### config.mk
export PLATFORM = ihp-sg13g2
export DESIGN_NAME = unary_add_1_6_flat
export DESIGN_NICKNAME = d
export VERILOG_FILES = /design/src/rtl/unary_add_1_6_pkg.sv /design/src/rtl/unary_add_1_6_if.sv /design/src/rtl/unary_add_1_6_sat_counter.sv /design/src/rtl/unary_add_1_6.sv /design/src/flat_wrapper.sv
export SDC_FILE = /design/constraint.sdc
export NUM_CORES = 1
export LEC_CHECK = 0
export BUFFER_PORTS_ARGS = -buffer_cell sg13g2_buf_2
export CAP_MARGIN = 20
export CORE_AREA = 20 20 83 86
export CTS_CLUSTER_SIZE = 7
export DETAILED_ROUTE_END_ITERATION = 16
export DIE_AREA = 0 0 103 106
export HOLD_SLACK_MARGIN = 0.08
export PLACE_DENSITY = 0.42
export SLEW_MARGIN = 30
export SYNTH_ARGS = -nofsm -noshare
export SYNTH_HDL_FRONTEND = slang
export SYNTH_SLANG_ARGS = --single-unit
### constraint.sdc
create_clock -name clk -period 1.07 [get_ports clk]
set_input_delay 0.107 -clock clk [delete_from_list [all_inputs] [get_ports clk]]
set_output_delay 0.107 -clock clk [all_outputs]
set_load 0.02 [all_outputs]
### src/rtl/unary_add_1_6_pkg.sv
// Shared constants for the serial unary adder/accumulator.
// Counter width default and read/write mode encoding.
package unary_add_1_6_pkg;

  localparam int WIDTH = 6;

  localparam logic MODE_WRITE = 1'b0;
  localparam logic MODE_READ  = 1'b1;

endpackage

### src/rtl/unary_add_1_6_if.sv
// Stream bus of the unary adder: A, B, en, read_or_write in;
// dout (unary stream) and C (sticky overflow) out.
interface unary_add_1_6_if;
  logic A;
  logic B;
  logic en;
  logic read_or_write;
  logic dout;
  logic C;

  modport master (
    output A, B, en, read_or_write,
    input  dout, C
  );

  modport slave (
    input  A, B, en, read_or_write,
    output dout, C
  );
endinterface

### src/rtl/unary_add_1_6_sat_counter.sv
// Saturating counter: adds 0..2 with sticky carry, or decrements to 0.
// Ports: clk, rst_n, add_en, inc, dec_en -> count, c, nonzero.
module unary_sat_counter
  import unary_add_1_6_pkg::*;
#(
  parameter int W = WIDTH
) (
  input  logic         clk,
  input  logic         rst_n,
  input  logic         add_en,
  input  logic [1:0]   inc,
  input  logic         dec_en,
  output logic [W-1:0] count,
  output logic         c,
  output logic         nonzero
);

  localparam logic [W:0] MAX = {1'b0, {W{1'b1}}};

  logic [W:0] sum;

  assign sum     = {1'b0, count} + {{(W-1){1'b0}}, inc};
  assign nonzero = |count;

  always_ff @(posedge clk or negedge rst_n) begin
    if (!rst_n) begin
      count <= '0;
      c     <= 1'b0;
    end else if (add_en) begin
      if (sum > MAX) begin
        count <= {W{1'b1}};
        c     <= 1'b1;
      end else begin
        count <= sum[W-1:0];
      end
    end else if (dec_en && nonzero) begin
      count <= count - 1'b1;
    end
  end

endmodule

### src/rtl/unary_add_1_6.sv
// Serial unary adder/accumulator top: mode decode and dout register.
// Ports: clk, rst_n, bus (slave: A, B, en, read_or_write, dout, C).
module unary_add_1_6
  import unary_add_1_6_pkg::*;
#(
  parameter int W = WIDTH
) (
  input  logic            clk,
  input  logic            rst_n,
  unary_add_1_6_if.slave  bus
);

  logic         add_en;
  logic         dec_en;
  logic [1:0]   inc;
  logic [W-1:0] count;
  logic         c;
  logic         nonzero;

  assign inc = {1'b0, bus.A} + {1'b0, bus.B};

  always_comb begin
    add_en = 1'b0;
    dec_en = 1'b0;
    unique case (1'b1)
      !bus.en: ;
      bus.en && (bus.read_or_write == MODE_READ):
        dec_en = 1'b1;
      bus.en && (bus.read_or_write == MODE_WRITE):
        add_en = 1'b1;
      default: ;
    endcase
  end

  unary_sat_counter #(.W(W)) u_cnt (
    .clk     (clk),
    .rst_n   (rst_n),
    .add_en  (add_en),
    .inc     (inc),
    .dec_en  (dec_en),
    .count   (count),
    .c       (c),
    .nonzero (nonzero)
  );

  assign bus.C = c;

  // dout mirrors the decrement: one 1 per unit drained.
  always_ff @(posedge clk or negedge rst_n) begin
    if (!rst_n) begin
      bus.dout <= 1'b0;
    end else begin
      bus.dout <= dec_en && nonzero;
    end
  end

endmodule

### src/flat_wrapper.sv
// flat-port wrapper written by rule: the top's interface ports become plain ports
module unary_add_1_6_flat import unary_add_1_6_pkg::*;
#(
  parameter int W = WIDTH
)
  (clk, rst_n, bus_A, bus_B, bus_en, bus_read_or_write, bus_dout, bus_C);
  unary_add_1_6_if bus_i ();
  input  logic clk;
  input  logic rst_n;
  input wire logic [$bits(bus_i.A)-1:0] bus_A;
  input wire logic [$bits(bus_i.B)-1:0] bus_B;
  input wire logic [$bits(bus_i.en)-1:0] bus_en;
  input wire logic [$bits(bus_i.read_or_write)-1:0] bus_read_or_write;
  output wire logic [$bits(bus_i.dout)-1:0] bus_dout;
  output wire logic [$bits(bus_i.C)-1:0] bus_C;
  assign bus_i.A = bus_A;
  assign bus_i.B = bus_B;
  assign bus_i.en = bus_en;
  assign bus_i.read_or_write = bus_read_or_write;
  assign bus_dout = bus_i.dout;
  assign bus_C = bus_i.C;
  unary_add_1_6 #(.W(W)) u_core (.clk(clk), .rst_n(rst_n), .bus(bus_i));
endmodule
# After elaboration in Yosys (flattened, before gate mapping)
# Cells that the tools add are included.
[classes]
add_sub_neg = 3
magnitude_cmp = 1
muxes = 8
bitwise_logic = 1
reduce_logical = 6
[op_table]
columns = ["op", "count"]
rows = [
  ["6-bit two-way mux", 3],
  ["6-bit by 2-bit adder with 7-bit output", 1],
  ["7-bit by 6-bit > comparator with 1-bit output, second input constant", 1],
  ["6-bit OR reduction", 1],
  ["6-bit by 1-bit subtractor with 6-bit output, second input constant", 1],
  ["1-bit two-way mux", 5],
  ["1-bit logical AND", 3],
  ["1-bit by 1-bit adder with 2-bit output", 1],
  ["2-bit AND reduction", 1],
  ["2-bit nonzero test", 1],
  ["1-bit NOT", 1],
]
[word_totals]
register_bits = 8
input_bits = 6
output_inout_bits = 2
wordCells = 22

# Logic depth before layout (Yosys ltp)
[depth]
word_depth = 6
mapped_depth = 4
mapped_depth_nobuf = 4

# Cells and area by module
# Synthesis repeated with hierarchy kept, for this count alone.
[hier_totals]
cells_unflattened = 59
area_unflattened_um2 = 889.0
[modules_own_cells]
columns = ["mod", "instances", "cells_per_inst", "area_each_um2", "seq_area_each_um2"]
rows = [
  ["unary_sat_counter", 1, 53, 785.6, 342.9],
  ["unary_add_1_6", 1, 6, 103.4, 49.0],
]

# Least setup slack after synthesis
# No wires, ideal clock.
[synth_path]
kind = "reg-to-reg"
from = "register u_core.u_cnt.count[0]"
to = "register u_core.u_cnt.count[1]"
setup_ns = 0.122
arrival_time_ns = 0.728
required_time_ns = 0.948
path_slack_ns = 0.220
path_stages_with_launch = 5
path_buffers = 0
period_less_slack_ns = 0.850
path_cell_list = "dfrbpq_1 o21ai_1 a21oi_2 o21ai_1 mux2_1"
[synth_via]
elab_chain_cells = 4
[synth_lines]
columns = ["element", "line_no", "text"]
rows = [
  ["from (decl)", "unary_add_1_6_sat_counter.sv:13", "output logic [W-1:0] count,"],
  ["from (signal assigned)", "unary_add_1_6_sat_counter.sv:31", "count <= {W{1'b1}};"],
  ["from (signal assigned)", "unary_add_1_6_sat_counter.sv:34", "count <= sum[W-1:0];"],
  ["from (signal assigned)", "unary_add_1_6_sat_counter.sv:37", "count <= count - 1'b1;"],
  ["6-bit by 2-bit adder with 7-bit output", "unary_add_1_6_sat_counter.sv:22", "assign sum = {1'b0, count} + {{(W-1){1'b0}}, inc};"],
  ["7-bit by 6-bit > comparator with 1-bit output", "unary_add_1_6_sat_counter.sv:30", "if (sum > MAX) begin"],
  ["6-bit two-way mux", "unary_add_1_6_sat_counter.sv:30", ""],
  ["6-bit two-way mux", "unary_add_1_6_sat_counter.sv:29", "end else if (add_en) begin"],
]
# Several ways; a longest one is shown, not always the timed one. The select of a mux whose other input is x is not followed.
# A chain may end at the register's enable or synchronous reset.

# Worst setup path in the final report
[layout_path]
from = "register u_core.u_cnt.count[0]"
to = "register u_core.u_cnt.count[3]"
# Same word-level chain as after synthesis.

==> metrics.csv <==
metric,value,unit
outcome,finished clean,
nets,79,
synthSimpleGateAreaFrac,28.5,%
cts_resized,0,
layout_common_cells,"10 x buf_2, 8 x dfrbpq_1, 7 x o21ai_1",
synth_warnings,1,
synth_cell_type_count,23,
first_pass_iters,4,
boundaryPins,8,
clock_path_buffers,2,
ys_ff_latch,8,
cp_top_family,compound AO/OA/AOI/OAI gates,
post-route-period-util,89.6,%
hold_path.class,primary input to flip-flop,
rows,16,
regToRegEndpoint,u_core.u_cnt.count[3]$_DFFE_PN0P_,
synthesis.nets,64,
synth_area_per_cell,15.9,sq um
post-place-ws,0.108,ns
hold_path_depth,3,
wl_per_cell,24.4,um
rr_worst_depth,4,
drive_gt1_share,22.5,%
final_common_cell,buf_2,
rsz0062_at_grt,false,
grt_pass1_vias,492,
core_area,3770,sq um
routed_wl,1.74,mm
crit_required,1.11,ns
worstHoldStart,bus_en,
worstSetupStartpointType,flip-flop,
vias,452,
multiInputGateArea,508,sq um
synth_mux_area_share,7.87,%
critPathCaptureType,flip-flop,
die_area,10900,sq um
min_to,u_core.u_cnt.count[0]$_DFFE_PN0P_,
cp_max_fo,5,
root_buffer,buf_2,
synth-compound-area-share,17.1,%
tritoncts,done,
tns,0,ns
place_area,1010,sq um
power.leakage,0.174,uW
fin_ws,0.111,ns
gp_congestion,0.476,
taps,0,
final_cell_area,1030,sq um
critPathArrivalTime,1.00,ns
syn-instance-count,58,
grt_overflow,0,
clock_sinks,8,
postCtsSetupRepairBufs,0,
fin_skew,0.000830,ns
path_cells,o21ai_1 > a21oi_2 > a22oi_1 > mux2_1,
dp.cells,68,
antenna_found_initial,0,
port-buffer-count,7,
num_antenna_cells,0,
h-tree-depth,1,
grt_max_degree,9,
vdd_ir_drop_max,5.65,mV
cpPeakStageDelay,0.22,ns
syn-cell-area,922,sq um
vias_per_cell,6.37,
drv_fanout,0,
synth_xor_area_share,1.57,%
synth_comb_area_leader,simple AND/OR/NAND/NOR gates,
hpwlAfterDp,1.42,mm
grt_pass1_wl,2.93,mm
syn2layout_area_growth,12.2,%
worstSkewPairLatency,0.15,ns
drc,0,
finalHoldViolCount,0,
r2r_setup_slack,0.11,ns
powerDensity,1050,nW/um^2
critical_path_class,flip-flop to flip-flop,
crit_buf_inv,0,
cts_buffers,3,
die_y,106,um
drt.antenna.violating_nets,0,
drt-initial-drc-count,32,
slew_viol_final,0,
cts.clk_slew.worst_paths,0.05,ns
ys_seq_area_share,42.5,%
post-route-min-period,0.959,ns
regArea,392,sq um
worst_slew_pin_slew,0.198,ns
setup_viol,0,
r2r_start,u_core.u_cnt.count[0]$_DFFE_PN0P_,
maxCapViolCount,0,
grt.total_usage,2.52,%
die_w,103,um
max_slew_margin,92.1,%
cts_hold_buf,0,
cp_slowest_cell,dfrbpq_1,
fmax,1040,MHz
layoutNonFillerInstCount,71,
fillers,269,
start_util,24.4,%
worst min-delay path, stage by stage:
cell and delay [ns]:
buf_2 0.09, o21ai_1 0.06, a22oi_1 0.05
sequential cells by signal, summed over array words and instances (netlist names):
name                flops
u_core.u_cnt.count      6
u_core.bus.dout         1
u_core.u_cnt.c          1
layout make-up:
class,count,share of cell area (%)
Clock buffer,3,2.63
Timing Repair Buffer,10,8.25
Sequential cell,8,37.9
Multi-Input combinational cell,46,49.1
Inverter,4,2.11
logic make-up after synthesis:
| group | count (synthesis) |
|---|---|
| flops | 8 |
| buf+inv | 4 |
| mux | 4 |
| simple gates | 26 |
| xor+xnor | 1 |
| compound gates | 15 |
worst max path at each step:
stage                                      start                           endpoint  slack [ns]  depth (start not counted)
2_1_floorplan  u_core.u_cnt.count[0]$_DFFE_PN0P_  u_core.u_cnt.count[1]$_DFFE_PN0P_        0.22                          4
3_3_place_gp   u_core.u_cnt.count[0]$_DFFE_PN0P_  u_core.u_cnt.count[3]$_DFFE_PN0P_        0.13                          4
3_5_place_dp   u_core.u_cnt.count[0]$_DFFE_PN0P_  u_core.u_cnt.count[2]$_DFFE_PN0P_        0.11                          4
5_1_grt        u_core.u_cnt.count[0]$_DFFE_PN0P_  u_core.u_cnt.count[2]$_DFFE_PN0P_        0.02                          4
6_report       u_core.u_cnt.count[0]$_DFFE_PN0P_  u_core.u_cnt.count[3]$_DFFE_PN0P_        0.11                          4
4_1_cts        u_core.u_cnt.count[0]$_DFFE_PN0P_  u_core.u_cnt.count[3]$_DFFE_PN0P_        0.10                          4
Yosys cell counts:
master    instances  area (sq um)
dfrbpq_1          8           392
nor2_1            4          29.0
and2_1            1          9.07
and3_1            2          25.4
or2_1             1          9.07
nand2_2           1          10.9
nor4_2            1          21.8
a21oi_2           1          14.5
or3_1             1          12.7
and2_2            1          10.9
nand2b_1          3          27.2
a21oi_1           2          18.1
xnor2_1           1          14.5
inv_1             4          21.8
a22oi_1           3          32.5
mux2_1            4          72.6
o21ai_1           7          63.5
nor3_2            1          16.3
nand2b_2          1          14.5
nand2_1           4          29.0
a221oi_1          2          29.0
nor3_1            4          36.3
nand4_1           1          10.9
where the power goes:
part	internal (uW)	total (uW)	switching, uW
Clock	55.5	122	66.4
Combinational	154	322	168
Sequential	559	638	78.6
Total	768	1080	313
metal layers:
layer	routed length (um)	up-vias	global-route usage [%]
Metal1	-	245	-
Metal4	28	0	0
Metal2	874	199	6.21
Metal5	0	-	0
Metal3	832	8	4.18
metrics by stage:
stage | util (%) | hold slack [ns] | power [uW]
4_1_cts | 27.4 | 0.181 | 1090
6_report | 27.4 | 0.188 | 1080
3_5_place_dp | 26.7 | 0.277 | 966
3_3_place_gp | 26.7 | 0.287 | 976
2_1_floorplan | - | 0.204 | 859
5_1_grt | 27.4 | 0.202 | 1150
No activity file was read; power rests on OpenSTA's default activity.
